==> config.mk <==
export PLATFORM = asap7
export DESIGN_NAME = stage_ctrl_flat
export DESIGN_NICKNAME = d
export VERILOG_FILES = /design/src/rtl/stage_pkg.sv /design/src/rtl/stage_ctrl_if.sv /design/src/rtl/edge_detect.sv /design/src/rtl/stage_ctrl.sv /design/src/flat_wrapper.sv
export SDC_FILE = /design/constraint.sdc
export NUM_CORES = 1
export LEC_CHECK = 0
export ABC_AREA = 1
export BUFFER_PORTS_ARGS = -buffer_cell BUFx2_ASAP7_75t_R
export CAP_MARGIN = 20
export CORE_MARGIN = 1.2
export CORE_UTILIZATION = 40
export CORNER = TC
export DETAILED_ROUTE_END_ITERATION = 12
export PLACE_DENSITY = 0.66
export SLEW_MARGIN = 20
export SYNTH_ARGS = -nofsm -noshare
export SYNTH_HDL_FRONTEND = slang
export SYNTH_SLANG_ARGS = --single-unit
==> constraint.sdc <==
# times in ps, capacitances in fF
create_clock -name MCLK -period 360 [get_ports MCLK]
set_input_delay 0 -clock MCLK [delete_from_list [all_inputs] [get_ports MCLK]]
set_output_delay 0 -clock MCLK [all_outputs]
set_load 2 [all_outputs]
==> src/rtl/stage_pkg.sv <==
// stage_pkg: shared state encoding and default parameters for the stage controller
package stage_pkg;
  typedef enum logic [2:0] {IDLE, ARM, PLAY, GAP, WIN, LOSE} state_e;
  localparam int NUM_ROUNDS_DEF = 4;
  localparam int LIVES_INIT_DEF = 3;
  localparam int TIMEOUT_CYC_DEF = 50_000_000;
endpackage

==> src/rtl/stage_ctrl_if.sv <==
// stage_ctrl_if: player/minigame handshake and status bundle of the stage controller
interface stage_ctrl_if;
  logic start;
  logic mg_done;
  logic mg_enable;
  logic [2:0] round;
  logic [1:0] lives;
  logic busy;
  logic timeout;
  logic win;
  logic game_over;
  modport master (
    input start, mg_done,
    output mg_enable, round, lives, busy, timeout, win, game_over
  );
  modport slave (
    output start, mg_done,
    input mg_enable, round, lives, busy, timeout, win, game_over
  );
endinterface

==> src/rtl/edge_detect.sv <==
// edge_detect: registered rising-edge detector; a level already high out of reset is not an edge
module edge_detect (
  input  logic clk,
  input  logic rst,
  input  logic d,
  output logic rise
);
  logic prev_q, rise_q;
  always_ff @(posedge clk) begin
    if (rst) begin
      prev_q <= 1'b1;
      rise_q <= 1'b0;
    end else begin
      prev_q <= d;
      rise_q <= d & ~prev_q;
    end
  end
  assign rise = rise_q;
endmodule

==> src/rtl/stage_ctrl.sv <==
// stage_ctrl: round/lives/timeout sequencer driving a minigame through a registered enable
module stage_ctrl import stage_pkg::*; #(
  parameter int NUM_ROUNDS  = NUM_ROUNDS_DEF,
  parameter int LIVES_INIT  = LIVES_INIT_DEF,
  parameter int TIMEOUT_CYC = TIMEOUT_CYC_DEF
) (
  input logic MCLK,
  input logic RESET,
  stage_ctrl_if.master bus
);
  localparam int TW = $clog2(TIMEOUT_CYC);
  localparam logic [2:0] LAST_ROUND = 3'(NUM_ROUNDS - 1);
  localparam logic [1:0] LIVES0 = 2'(LIVES_INIT);
  localparam logic [TW-1:0] TLAST = TW'(TIMEOUT_CYC - 1);
  state_e state_q, state_d;
  logic [TW-1:0] timer_q, timer_d;
  logic [2:0] round_q, round_d;
  logic [1:0] lives_q, lives_d;
  logic timeout_q, timeout_d;
  logic mg_enable_q, mg_enable_d;
  logic busy_q, busy_d;
  logic win_q, win_d;
  logic game_over_q, game_over_d;
  logic start_rise, done_ok, expire;
  edge_detect u_edge (.clk(MCLK), .rst(RESET), .d(bus.start), .rise(start_rise));
  // timer==0 marks the first PLAY cycle, where a stale done is ignored
  assign done_ok = (state_q == PLAY) && (timer_q != '0) && bus.mg_done;
  assign expire = (state_q == PLAY) && (timer_q == TLAST) && !done_ok;
  always_comb begin
    state_d = state_q;
    timer_d = timer_q;
    round_d = round_q;
    lives_d = lives_q;
    timeout_d = 1'b0;
    unique case (state_q)
      IDLE: if (start_rise) begin
        state_d = ARM;
        round_d = '0;
        lives_d = LIVES0;
        timer_d = '0;
      end
      ARM: begin
        state_d = PLAY;
        timer_d = '0;
      end
      PLAY: if (done_ok) begin
        timer_d = '0;
        state_d = round_q == LAST_ROUND ? WIN : GAP;
        round_d = round_q == LAST_ROUND ? round_q : round_q + 3'd1;
      end else if (expire) begin
        timeout_d = 1'b1;
        timer_d = '0;
        lives_d = lives_q == 2'd0 ? 2'd0 : lives_q - 2'd1;
        state_d = lives_d == 2'd0 ? LOSE : GAP;
      end else begin
        timer_d = timer_q + 1'b1;
      end
      GAP: begin
        timer_d = timer_q == TW'(1) ? '0 : timer_q + 1'b1;
        state_d = timer_q == TW'(1) ? PLAY : GAP;
      end
      WIN, LOSE: if (start_rise) state_d = IDLE;
      default: state_d = IDLE;
    endcase
  end
  assign mg_enable_d = state_d == PLAY;
  assign busy_d = state_d inside {ARM, PLAY, GAP};
  assign win_d = state_d == WIN;
  assign game_over_d = state_d == LOSE;
  always_ff @(posedge MCLK) begin
    if (RESET) begin
      state_q <= IDLE;
      timer_q <= '0;
      round_q <= '0;
      lives_q <= LIVES0;
      timeout_q <= 1'b0;
      mg_enable_q <= 1'b0;
      busy_q <= 1'b0;
      win_q <= 1'b0;
      game_over_q <= 1'b0;
    end else begin
      state_q <= state_d;
      timer_q <= timer_d;
      round_q <= round_d;
      lives_q <= lives_d;
      timeout_q <= timeout_d;
      mg_enable_q <= mg_enable_d;
      busy_q <= busy_d;
      win_q <= win_d;
      game_over_q <= game_over_d;
    end
  end
  assign bus.mg_enable = mg_enable_q;
  assign bus.round = round_q;
  assign bus.lives = lives_q;
  assign bus.busy = busy_q;
  assign bus.timeout = timeout_q;
  assign bus.win = win_q;
  assign bus.game_over = game_over_q;
endmodule

==> src/flat_wrapper.sv <==
// flat-port wrapper written by rule: the top's interface ports become plain ports
module stage_ctrl_flat import stage_pkg::*;
#(
  parameter int NUM_ROUNDS  = NUM_ROUNDS_DEF,
  parameter int LIVES_INIT  = LIVES_INIT_DEF,
  parameter int TIMEOUT_CYC = TIMEOUT_CYC_DEF
)
  (MCLK, RESET, bus_start, bus_mg_done, bus_mg_enable, bus_round, bus_lives, bus_busy, bus_timeout, bus_win, bus_game_over);
  stage_ctrl_if bus_i ();
  input logic MCLK;
  input logic RESET;
  input wire logic [$bits(bus_i.start)-1:0] bus_start;
  input wire logic [$bits(bus_i.mg_done)-1:0] bus_mg_done;
  output wire logic [$bits(bus_i.mg_enable)-1:0] bus_mg_enable;
  output wire logic [$bits(bus_i.round)-1:0] bus_round;
  output wire logic [$bits(bus_i.lives)-1:0] bus_lives;
  output wire logic [$bits(bus_i.busy)-1:0] bus_busy;
  output wire logic [$bits(bus_i.timeout)-1:0] bus_timeout;
  output wire logic [$bits(bus_i.win)-1:0] bus_win;
  output wire logic [$bits(bus_i.game_over)-1:0] bus_game_over;
  assign bus_i.start = bus_start;
  assign bus_i.mg_done = bus_mg_done;
  assign bus_mg_enable = bus_i.mg_enable;
  assign bus_round = bus_i.round;
  assign bus_lives = bus_i.lives;
  assign bus_busy = bus_i.busy;
  assign bus_timeout = bus_i.timeout;
  assign bus_win = bus_i.win;
  assign bus_game_over = bus_i.game_over;
  stage_ctrl #(.NUM_ROUNDS(NUM_ROUNDS), .LIVES_INIT(LIVES_INIT), .TIMEOUT_CYC(TIMEOUT_CYC)) u_core (.MCLK(MCLK), .RESET(RESET), .bus(bus_i));
endmodule
# ---- Word-level counts from Yosys, hierarchy flattened
# Cells that the tools add are included.
dict set report totals {
  register_bits 41
  elab_cells 75
  inputBits 4
  output_inout_bits 10
}
dict set report op_classes {
  n_bitwise 3
  n_reduce_logical 17
  eq_ne 18
  n_mux 23
  add_sub_neg 3
}
# operator count
set op_table {}
lappend op_table {{26-bit two-way mux} 4}
lappend op_table {{26-bit case mux with 4 select lines} 1}
lappend op_table {{3-bit two-way mux} 9}
lappend op_table {{26-bit by 1-bit adder with 26-bit output (second input constant)} 1}
lappend op_table {{26-bit by 1-bit == test with 1-bit output (second input constant)} 1}
lappend op_table {{26-bit == test (second input constant)} 1}
lappend op_table {{26-bit nonzero test} 1}
lappend op_table {{3-bit by 2-bit == test with 1-bit output (second input constant)} 5}
lappend op_table {{3-bit case mux with 5 select lines} 1}
lappend op_table {{3-bit == test (second input constant)} 4}
lappend op_table {{2-bit two-way mux} 4}
lappend op_table {{4-bit AND reduction} 2}
lappend op_table {{3-bit by 1-bit == test with 1-bit output (second input constant)} 2}
lappend op_table {{2-bit inequality test (second input constant)} 3}
lappend op_table {{3-bit case mux with 2 select lines} 1}
lappend op_table {{1-bit logical AND} 4}
lappend op_table {{2-bit zero test} 2}
lappend op_table {{2-bit by 1-bit inequality test with 1-bit output (second input constant)} 2}
lappend op_table {{2-bit case mux with 2 select lines} 1}
lappend op_table {{4-bit nonzero test} 1}
lappend op_table {{3-bit by 1-bit adder with 3-bit output (second input constant)} 1}
lappend op_table {{3-bit zero test} 1}
lappend op_table {{3-bit nonzero test} 1}
lappend op_table {{3-bit OR reduction} 1}
lappend op_table {{other kinds (8)} 10}

# ---- Longest topological paths before layout
# Gate-level depths: netlist (run 1).
dict set report logic_depth {
  ltp_word 10
  depth_mapped 11
  ltp_nobuf 10
}

# ---- Cells and area by module
# Synthesis (run 1) repeated with hierarchy kept, for this count alone.
dict set report hier_totals {
  cells_unflattened 319
  area_unflattened_um2 37.908
}
# mod seq_area_each_um2 area_per_inst_um2 n_inst cells_each
set modules_own_cells {}
lappend modules_own_cells {stage_ctrl 11.372 36.814 1 313}
lappend modules_own_cells {edge_detect 0.583 1.094 1 6}

# ---- Least setup slack after synthesis (run 1)
# No wires, ideal clock.
dict set report synth_timing {
  path_kind {register -> register}
  startpoint {reg u_core.state_q[0]}
  endpoint {reg u_core.timer_q[15]}
  setup_ps 20.7
  n_path_buf 1
  arrival_time_ps 300.0
  slack_ps 39.3
  stages_incl_launch_ff 10
  path_cell_list {DFFHQNx1 NAND2x2 NOR2x2 NAND3x1 NOR3x2 OR2x2 NOR2x1 OAI21x1 BUFx12f NOR3x2}
}
dict set report synth_between {
  elab_chain_len 8
  word_cells_on_any_way 15
}
# item line
set synth_lines {}
lappend synth_lines {{from (decl)} stage_ctrl.sv:15} ;# state_e state_q, state_d;
lappend synth_lines {{from (signal assigned)} stage_ctrl.sv:82} ;# state_q <= state_d;
lappend synth_lines {{3-bit by 2-bit == test with 1-bit output} {stage_ctrl.sv:27, stage_ctrl.sv:28, stage_ctrl.sv:35}}
lappend synth_lines {{1-bit logical AND (2 in a row)} stage_ctrl.sv:27} ;# assign done_ok = (state_q == PLAY) && (timer_q != '0) && bus.mg_done;
lappend synth_lines {{1-bit zero test} stage_ctrl.sv:28} ;# assign expire = (state_q == PLAY) && (timer_q == TLAST) && !done_ok;
lappend synth_lines {{1-bit logical AND} stage_ctrl.sv:28}
lappend synth_lines {{26-bit two-way mux} stage_ctrl.sv:50} ;# end else if (expire) begin
lappend synth_lines {{26-bit two-way mux} stage_ctrl.sv:46} ;# PLAY: if (done_ok) begin
lappend synth_lines {{26-bit case mux with 4 select lines} stage_ctrl.sv:35} ;# unique case (state_q)
lappend synth_lines {{to (signal assigned)} stage_ctrl.sv:83} ;# timer_q <= timer_d;
lappend synth_lines {{to (decl)} stage_ctrl.sv:16} ;# logic [TW-1:0] timer_q, timer_d;
# Parallel ways exist; a longest one is shown, timed or not.
# A chain may end at the register's enable or synchronous reset.

# ---- Final worst setup path (run 1)
dict set report layout_timing {
  startpoint {reg u_core.timer_q[21]}
  endpoint {reg u_core.timer_q[13]}
}
dict set report layout_between {
  elab_chain_len 8
  word_cells_on_any_way 12
}
# item line
set layout_lines {}
lappend layout_lines {{26-bit nonzero test} stage_ctrl.sv:27}
lappend layout_lines {{1-bit logical AND (2 in a row)} stage_ctrl.sv:27}
lappend layout_lines {{1-bit zero test} stage_ctrl.sv:28}
lappend layout_lines {{1-bit logical AND} stage_ctrl.sv:28}
lappend layout_lines {{26-bit two-way mux} stage_ctrl.sv:50}
lappend layout_lines {{26-bit two-way mux} stage_ctrl.sv:46}
lappend layout_lines {{26-bit case mux with 4 select lines (*)} stage_ctrl.sv:35}
# Every way passes the cells marked *; elsewhere a longest branch is shown, timed or not.

==> results_dict.tcl, run 1 <==
set metrics [dict create \
    status "finished clean" \
    clock-sinks 41 \
    overflow 0 \
    clk_pin_slew_ps 39 \
    drv_cap 0 \
    cp.required_ps 412 \
    yosysMostFrequentCell "DFFHQNx1" \
    ys_seq_area_frac 0.312 \
    wl_m4_um 31 \
    cp_data_arrival_time_ps 384 \
    drcViolationCount 0 \
    relSlewSlack 0.721 \
    clock_path_buffers 2 \
    worst_path_most_repeated_cell "NOR2x1" \
    synth.area.top_cells "DFFHQNx1 31%, NAND2x1 8.4%, NOR2x2 8.0%, NOR2x1 7.8%, XOR2x2 4.2%" \
    cts_tree "built" \
    grt_pass1_wl_um 918 \
    yosysWarnings 1 \
    min_path_type "in -> reg" \
    die_w_um 12.2 \
    worstMarginPinSlew_ps 89.2 \
    fin_skew_ps 5.86 \
    htreeDepth 2 \
    synth_area_leader_cell "DFFHQNx1" \
    grt_pass1_vias 2113 \
    synth_top_cell_area_share 0.312 \
    clock_latency_ps 55 \
    cts_resized 0 \
    fmax_mhz 3010 \
    route.m3.wl_um 252 \
    crit_path_cell_trace "NAND2x2 -> NOR2x1 -> NAND2x1 -> NOR2x1 -> AOI21x1 -> NOR2x1 -> OAI21x1 -> BUFx10 -> NOR2x1" \
    via_per_inst 5.68 \
    wl_um 521 \
    cpPeakStageDelay_ps 92 \
    setup_viol 0 \
    core_um2 91.9 \
    rsz0062_at_grt "no" \
    finish.net_count 317 \
    wl_m2_um 227 \
    ys.flop_type "DFFHQNx1" \
    syn_inst 291 \
    setup_tns_ps 0 \
    p_leak_nw 36.5 \
    power.density_nw_per_um2 5780 \
    drive_gt1_frac 0.325 \
    slowest_stage "DFFHQNx1" \
    die_h_um 12.2 \
    hold_violations 0 \
    start_kind "flop" \
    worst_setup_path_end_kind "flop" \
    syn_area_um2 38.4 \
    core.rowCount 35 \
    track_usage 0.0458 \
    gp_congestion 0.539 \
    syn-num-nets 295 \
    cts_buffers 5 \
    critPathKind "reg -> reg" \
    synth-seq-cells 41 \
    drv_slew 0 \
    grt_max_degree 25 \
    cts_setup_buffers 0 \
    synth.avg_cell_area_um2 0.132 \
    vias 2183 \
    n_antenna_cell 0 \
    min_period_ps 332 \
    root_buffer "BUFx2" \
    ir_drop_uv 1970 \
    wl_per_cell_um 1.36 \
    period_share 0.922 \
    worst-path-max-fanout 24 \
    ant_nets 0 \
    drt_iter0_markers 21 \
    synthArstFlopShare 0 \
    portBuffers 13 \
    dp_hpwl_um 408 \
    ys_types 28 \
    syn_to_final_growth_pct 8.36 \
    hold_slack_ps 3.65 \
    synth_commonest_cells "41 x DFFHQNx1, 37 x NAND2x1, 35 x INVx1" \
    drt-pass1-iter-count 2 \
    die-area_um2 149 \
    initial_core_util 0.418 \
    ios 14 \
]
[cell type report]
| type | instances | area, um2 |
|---|---|---|
| clock inverter | 1 | 0.0729 |
| fill | 464 | 50.3 |
| clock buffer | 7 | 0.554 |
| inverter | 36 | 1.59 |
| multi-input combinational | 206 | 23.5 |
| sequential | 41 | 12.0 |
| timing repair buffer | 23 | 1.84 |
| tap | 70 | 2.04 |
[timing repair]
| action | CTS | global route |
|---|---|---|
| endpoints found under the hold margin | 9 | 0 |
| hold buffers | 7 | 0 |
| setup endpoints to repair | 0 | 0 |
[critical path: cells and delay by family (launching register included)]
kind,cells,cell delay [ps]
buf+inv,1,42
simple gates,6,124
compound gates,2,60
flops,1,92
[metal layers]
layer | part of all wire | GRT usage
M7 | 0 | 0
M6 | 0 | 0
M5 | 0.019 | 0.0132
M4 | 0.060 | 0.0138
M3 | 0.48 | 0.0895
M2 | 0.44 | 0.106
[cell usage in the layout, fill, tap and decap left out, types with 5 or more instances in the layout]
| cell type | synthesis | routed |
|---|---|---|
| AND2x2 | 12 | 12 |
| AND3x1 | 12 | 12 |
| AO21x1 | 5 | 5 |
| AOI21x1 | 9 | 9 |
| BUFx2 | 3 | 26 |
| DFFHQNx1 | 41 | 41 |
| INVx1 | 35 | 35 |
| NAND2x1 | 37 | 37 |
| NAND2x2 | 5 | 5 |
| NAND3x1 | 8 | 8 |
| NOR2x1 | 34 | 34 |
| NOR2x2 | 21 | 21 |
| NOR3x1 | 7 | 7 |
| NOR3x2 | 5 | 5 |
| OA21x2 | 7 | 7 |
| OAI21x1 | 10 | 10 |
| OR2x2 | 5 | 5 |
| OR3x1 | 7 | 7 |
| XOR2x2 | 10 | 10 |
[per-stage QoR]
stage | util | setup WS [ps] | power (W) | instance area, um2 | instances
2_1_floorplan | - | 39.3 | 0.000176 | 38.4 | 291
3_3_place_gp | 0.440 | 38.8 | 0.000178 | 40.4 | 369
3_5_place_dp | 0.440 | 35.1 | 0.000178 | 40.4 | 369
4_1_cts | 0.453 | 29.5 | 0.000242 | 41.6 | 384
5_1_grt | 0.453 | 12.3 | 0.000248 | 41.6 | 384
6_report | 0.453 | 28.1 | 0.000241 | 41.6 | 384
[cell families after synthesis]
group | count (synthesis) | synth area share
AOI/OAI and AO/OA | 34 | 0.0980
DFF | 41 | 0.312
xor gates and xnor gates | 14 | 0.0585
and+or+nand+nor | 158 | 0.457
buffers and inverters | 44 | 0.0752
[power by group]
group / internal, W / switching, W / leakage (nW)
logic: 0.0000117 / 0.0000224 / 26.9
clock network: 0.0000231 / 0.0000443 / 0.622
registers: 0.000137 / 0.00000223 / 8.98
total: 0.000172 / 0.0000689 / 36.5
[registers in the layout (all words and copies together) (netlist names)]
name,count
u_core.bus.round,3
u_core.u_edge.rise,1
u_core.u_edge.prev_q,1
u_core.bus.mg_enable,1
u_core.bus.win,1
u_core.bus.lives,2
u_core.bus.timeout,1
u_core.state_q,3
u_core.bus.busy,1
u_core.timer_q,26
u_core.bus.game_over,1
[final timing paths]
path,startpoint,endpoint,slack (ps),cells past startpoint
min reg2reg,u_core.bus.round[1]$_SDFFE_PP0P_,u_core.bus.round[1]$_SDFFE_PP0P_,57,1
max reg2reg,u_core.timer_q[21]$_SDFFE_PP0P_,u_core.timer_q[13]$_SDFFE_PP0P_,28,9
max,u_core.timer_q[21]$_SDFFE_PP0P_,u_core.timer_q[13]$_SDFFE_PP0P_,28,9
min,RESET,u_core.bus.round[1]$_SDFFE_PP0P_,4,5
No activity file was read; power rests on OpenSTA's default activity.
==> run 2, diff against run 1 <==
- CORE_UTILIZATION: 40 -> 38
- PLACE_DENSITY: 0.66 -> 0.64
==> run 2 against run 1 <==
Against the previous run: clock power increased by 9.8%; die area increased by 4.2%; wire length increased by 0.19%; setup slack got worse by 0.31 ps; largest power group unchanged; highest routed layer unchanged.
==> results_dict.tcl, run 2 (same netlist as run 1, synthesis figures left out) <==
set metrics [dict create \
    status "finished clean" \
    rsz0062_at_grt "no" \
    power.density_nw_per_um2 5920 \
    min_period_ps 332 \
    cts_tree "built" \
    finish.net_count 317 \
    fin_skew_ps 5.43 \
    multi_input_area_um2 23.5 \
    layout_common_cells "41 x DFFHQNx1, 37 x NAND2x1, 35 x INVx1" \
    setup_tns_ps 0 \
    syn_to_final_growth_pct 8.74 \
    hold_violations 0 \
    ant_nets 0 \
    cp.required_ps 399 \
    worst_setup_path_end_kind "flop" \
    reg2reg_depth 10 \
    critPathKind "reg -> reg" \
    drt-pass1-iter-count 3 \
    wl_m4_um 28 \
    start_kind "flop" \
    p_sw_w 0.0000702 \
    gp_congestion 0.496 \
    die-area_um2 155 \
    period_share 0.923 \
    wl_m2_um 230 \
    route.m3.wl_um 255 \
    vias 2169 \
    clkPwrFrac 0.300 \
    setup_viol 0 \
    regMostFlops "u_core.timer_q" \
    comb_power_share 0.137 \
    root_buffer "BUFx2" \
    dp_hpwl_um 410 \
    clock_path_buffers 2 \
    clk_pin_slew_ps 39 \
    initial_core_util 0.395 \
    largest_reg_flops 26 \
    drv_slew 0 \
    fin_cells 386 \
    cts_buffers 5 \
    fin_area_um2 41.7 \
    min_path_cells 5 \
    overflow 0 \
    grt_max_degree 25 \
    numPlacedInstances 371 \
    drcViolationCount 0 \
    seq_power_share 0.563 \
    placed_cell_area_um2 40.5 \
    ff_latch_area_um2 12.0 \
    core.rowCount 36 \
    portBuffers 13 \
    core_um2 97.1 \
    cp_data_arrival_time_ps 372 \
    drive_gt1_frac 0.325 \
    switching_share 0.285 \
    ios 14 \
    track_usage 0.0459 \
    htreeDepth 2 \
    intPower_w 0.000177 \
    worstMarginPinSlew_ps 89.0 \
    nFillCells 496 \
    grt_pass1_vias 2192 \
    wl_um 522 \
    clock-sinks 41 \
    worst-path-max-fanout 24 \
    n_antenna_cell 0 \
    min_path_type "in -> reg" \
    fmax_mhz 3010 \
    die_w_um 12.4 \
    via_per_inst 5.62 \
    ir_drop_uv 1740 \
    grt_pass1_wl_um 942 \
    drt_iter0_markers 31 \
    die_h_um 12.4 \
    final_common_cell "DFFHQNx1" \
    wl_per_cell_um 1.35 \
    drv_cap 0 \
    p_leak_nw 36.7 \
    relSlewSlack 0.722 \
    clock_latency_ps 55 \
]
run 2: cell count changes in the layout (fill, tap and decap cells not counted):
cell / delta
BUFx10: +1
INVx3: +1
BUFx2: -1
BUFx4f: -1
run 2: final cells by class:
| class | instances | area share |
|---|---|---|
| well taps | 72 | 0.0503 |
| multi-input cells | 206 | 0.564 |
| clock inverters | 2 | 0.00349 |
| flip-flops and latches | 41 | 0.287 |
| repair buffers | 23 | 0.0440 |
| inverters | 36 | 0.0381 |
| clock buffers | 6 | 0.0136 |
run 2: critical path, cell delays in order (launching register included):
cell and delay, ps:
DFFHQNx1 87, NOR2x2 21, NAND2x2 22, NOR2x2 21, NAND2x2 19, NOR3x2 21, OR2x2 32, NOR2x1 12
OAI21x1 13, BUFx10 41, NOR3x1 17
run 2: worst paths after layout:
| check | from | end | slack, ps |
|---|---|---|---|
| setup / recovery | u_core.timer_q[1]$_SDFFE_PP0P_ | u_core.timer_q[21]$_SDFFE_PP0P_ | 28 |
| hold / removal | RESET | u_core.bus.round[1]$_SDFFE_PP0P_ | 3 |
| setup reg to reg | u_core.timer_q[1]$_SDFFE_PP0P_ | u_core.timer_q[21]$_SDFFE_PP0P_ | 28 |
| hold reg to reg | u_core.bus.round[1]$_SDFFE_PP0P_ | u_core.bus.round[1]$_SDFFE_PP0P_ | 57 |
run 2: per-layer routing:
metal,share of wire,up-vias,global-route usage
M7,0,-,0
M6,0,0,0
M5,0.013,0,0.00946
M4,0.054,8,0.0149
M3,0.49,38,0.0946
M2,0.44,1169,0.103
M1,-,954,-
run 2: what timing repair did:
item,4_1_cts,5_1_grt
setup buffers,0,0
hold endpoints to repair,10,0
resized for setup,0,0
hold buffers,7,0
run 2: power groups by stage:
| stage | clock, W | sequential [W] | combinational (W) |
|---|---|---|---|
| after floorplan | 0 | 0.000145 | 0.0000307 |
| after global placement | 0 | 0.000145 | 0.0000329 |
| after detailed placement | 0 | 0.000145 | 0.0000330 |
| after CTS | 0.0000762 | 0.000139 | 0.0000342 |
| after global routing | 0.0000804 | 0.000139 | 0.0000358 |
| final | 0.0000740 | 0.000139 | 0.0000339 |
run 2: per-stage QoR:
step	hold slack, ps	util	setup slack [ps]	total power [W]
final	3.01	0.430	27.8	0.000247
after CTS	1.76	0.430	27.3	0.000249
after global placement	22.1	0.417	38.6	0.000178
after detailed placement	22.0	0.417	31.9	0.000178
after global routing	2.13	0.430	13.3	0.000255
after floorplan	3.29	-	39.3	0.000176
==> run 3, diff against run 2 <==
- CORE_UTILIZATION: 38 -> 30
- PLACE_DENSITY: 0.64 -> 0.55
- SKIP_CTS_REPAIR_TIMING: not set -> 1
==> run 3 against run 2 <==
Against the previous run: maximum frequency rose by 2.4%; count of clock-buffer cells in the layout rose by 2; combinational power barely moved; register-to-register slack improved by 8 ps; clock skew fell by 1.9 ps; via count barely moved; utilization fell by 8.9 points; clock power rose by 23%; final cell count rose by 2.8%.
==> results_dict.tcl, run 3 (same netlist as run 1, synthesis figures left out) <==
set metrics [dict create \
    ir_drop_uv 4100 \
    fin_skew_ps 3.53 \
    finish.net_count 318 \
    worstMarginPinSlew_ps 83.4 \
    min-delay-start "bus_mg_done" \
    initial_core_util 0.309 \
    via_per_inst 5.46 \
    power.total_w 0.000265 \
    clock_path_buffers 2 \
    fmax_mhz 3080 \
    grt_pass1_vias 2123 \
    start_kind "flop" \
    r2r_start "u_core.timer_q[1]$_SDFFE_PP0P_" \
    power.density_nw_per_um2 6250 \
    die-area_um2 188 \
    overflow 0 \
    cp.required_ps 405 \
    core.rowCount 41 \
    vias 2167 \
    dp_hpwl_um 431 \
    min_path_cells 6 \
    hold_slack_ps 7.21 \
    worstSetupStartpoint "u_core.timer_q[1]$_SDFFE_PP0P_" \
    ant_nets 0 \
    crit_path_cell_trace "NOR2x2 -> NAND2x2 -> NOR2x2 -> NAND2x2 -> NOR3x2 -> OR2x2 -> NOR2x1 -> OAI21x1 -> BUFx10 -> NOR2x1" \
    die_w_um 13.7 \
    rsz0062_at_grt "no" \
    min_period_ps 325 \
    final_common_cell "DFFHQNx1" \
    layout_common_cells "41 x DFFHQNx1, 37 x NAND2x1, 35 x INVx1" \
    hold-path-endpoint "u_core.bus.timeout$_SDFF_PP0_" \
    n_antenna_cell 0 \
    wl_per_cell_um 1.38 \
    status "finished clean" \
    slowest_stage "DFFHQNx1" \
    drive_gt1_frac 0.327 \
    period_share 0.901 \
    clock-sinks 41 \
    drt-pass1-iter-count 2 \
    cts_tree "built" \
    rr_endpoint "u_core.timer_q[11]$_SDFFE_PP0P_" \
    cp_data_arrival_time_ps 369 \
    clock_latency_ps 56 \
    portBuffers 13 \
    p_leak_nw 37.3 \
    cpPeakStageDelay_ps 82 \
    grt_max_degree 25 \
    hold_violations 0 \
    ios 14 \
    cts_buffers 5 \
    htreeDepth 2 \
    final_util 0.341 \
    grt_pass1_wl_um 937 \
    gp_congestion 0.527 \
    relSlewSlack 0.739 \
    drv_slew 0 \
    syn_to_final_growth_pct 10.3 \
    drcViolationCount 0 \
    worst_setup_path_end_kind "flop" \
    core_um2 124 \
    critPathKind "reg -> reg" \
    drv_cap 0 \
    die_h_um 13.7 \
    regMostFlops "u_core.timer_q" \
    reg2reg_slack_ps 35 \
    largest_reg_flops 26 \
    worst-path-max-fanout 24 \
    track_usage 0.0371 \
    setup_tns_ps 0 \
    min_path_type "in -> reg" \
    reg2reg_depth 10 \
    clk_pin_slew_ps 24 \
    setup_viol 0 \
    wl_um 549 \
    drt_iter0_markers 26 \
    root_buffer "BUFx4" \
]
run 3: changes by cell type in the layout (fill, tap and decap cells not counted):
cell	previous run	this run
BUFx2	25	20
BUFx4	0	5
BUFx4f	0	2
INVx3	2	0
BUFx3	2	3
run 3: per-stage QoR:
step / setup WS [ps] / instance area, um2 / std cells
after floorplan: 39.3 / 38.4 / 291
after global placement: 37.0 / 40.9 / 382
after detailed placement: 33.7 / 40.9 / 382
after CTS: 34.6 / 41.8 / 390
after global routing: 17.3 / 42.3 / 397
final: 35.5 / 42.3 / 397
run 3: per-layer routing:
| layer | wire, um | share of wire | global-route usage | vias to the layer above |
|---|---|---|---|---|
| M1 | - | - | - | 956 |
| M4 | 22 | 0.040 | 0.0130 | 10 |
| M7 | 0 | 0 | 0 | - |
| M5 | 9 | 0.016 | 0.00919 | 0 |
| M3 | 269 | 0.49 | 0.0737 | 35 |
| M2 | 247 | 0.45 | 0.0841 | 1166 |
| M6 | 0 | 0 | 0 | 0 |
run 3: worst max path at each step:
stage / endpoint / cells past startpoint
after global placement: u_core.timer_q[11]$_SDFFE_PP0P_ / 10
after floorplan: u_core.timer_q[15]$_SDFFE_PP0P_ / 9
final: u_core.timer_q[11]$_SDFFE_PP0P_ / 10
after detailed placement: u_core.timer_q[11]$_SDFFE_PP0P_ / 10
after global routing: u_core.timer_q[11]$_SDFFE_PP0P_ / 10
after CTS: u_core.timer_q[11]$_SDFFE_PP0P_ / 10
run 3: worst max-delay path: cells and delay by family (launching register included):
kind / cells / cell delay, ps
AOI/OAI and AO/OA: 1 / 13
buffers and inverters: 1 / 42
DFF: 1 / 82
and+or+nand+nor: 8 / 165
run 3: cell type report:
cell class	count	area [um2]
Clock buffer	8	0.948
Tap cell	82	2.39
Timing Repair Buffer	24	1.92
Sequential cell	41	12.0
Multi-Input combinational cell	206	23.5
Inverter	36	1.59
Fill cell	606	82.0
run 3: power by group:
part / internal [W] / switching [W] / leakage [nW]
Combinational: 0.0000117 / 0.0000222 / 27.1
Clock: 0.0000469 / 0.0000443 / 1.18
Sequential: 0.000137 / 0.00000219 / 8.98
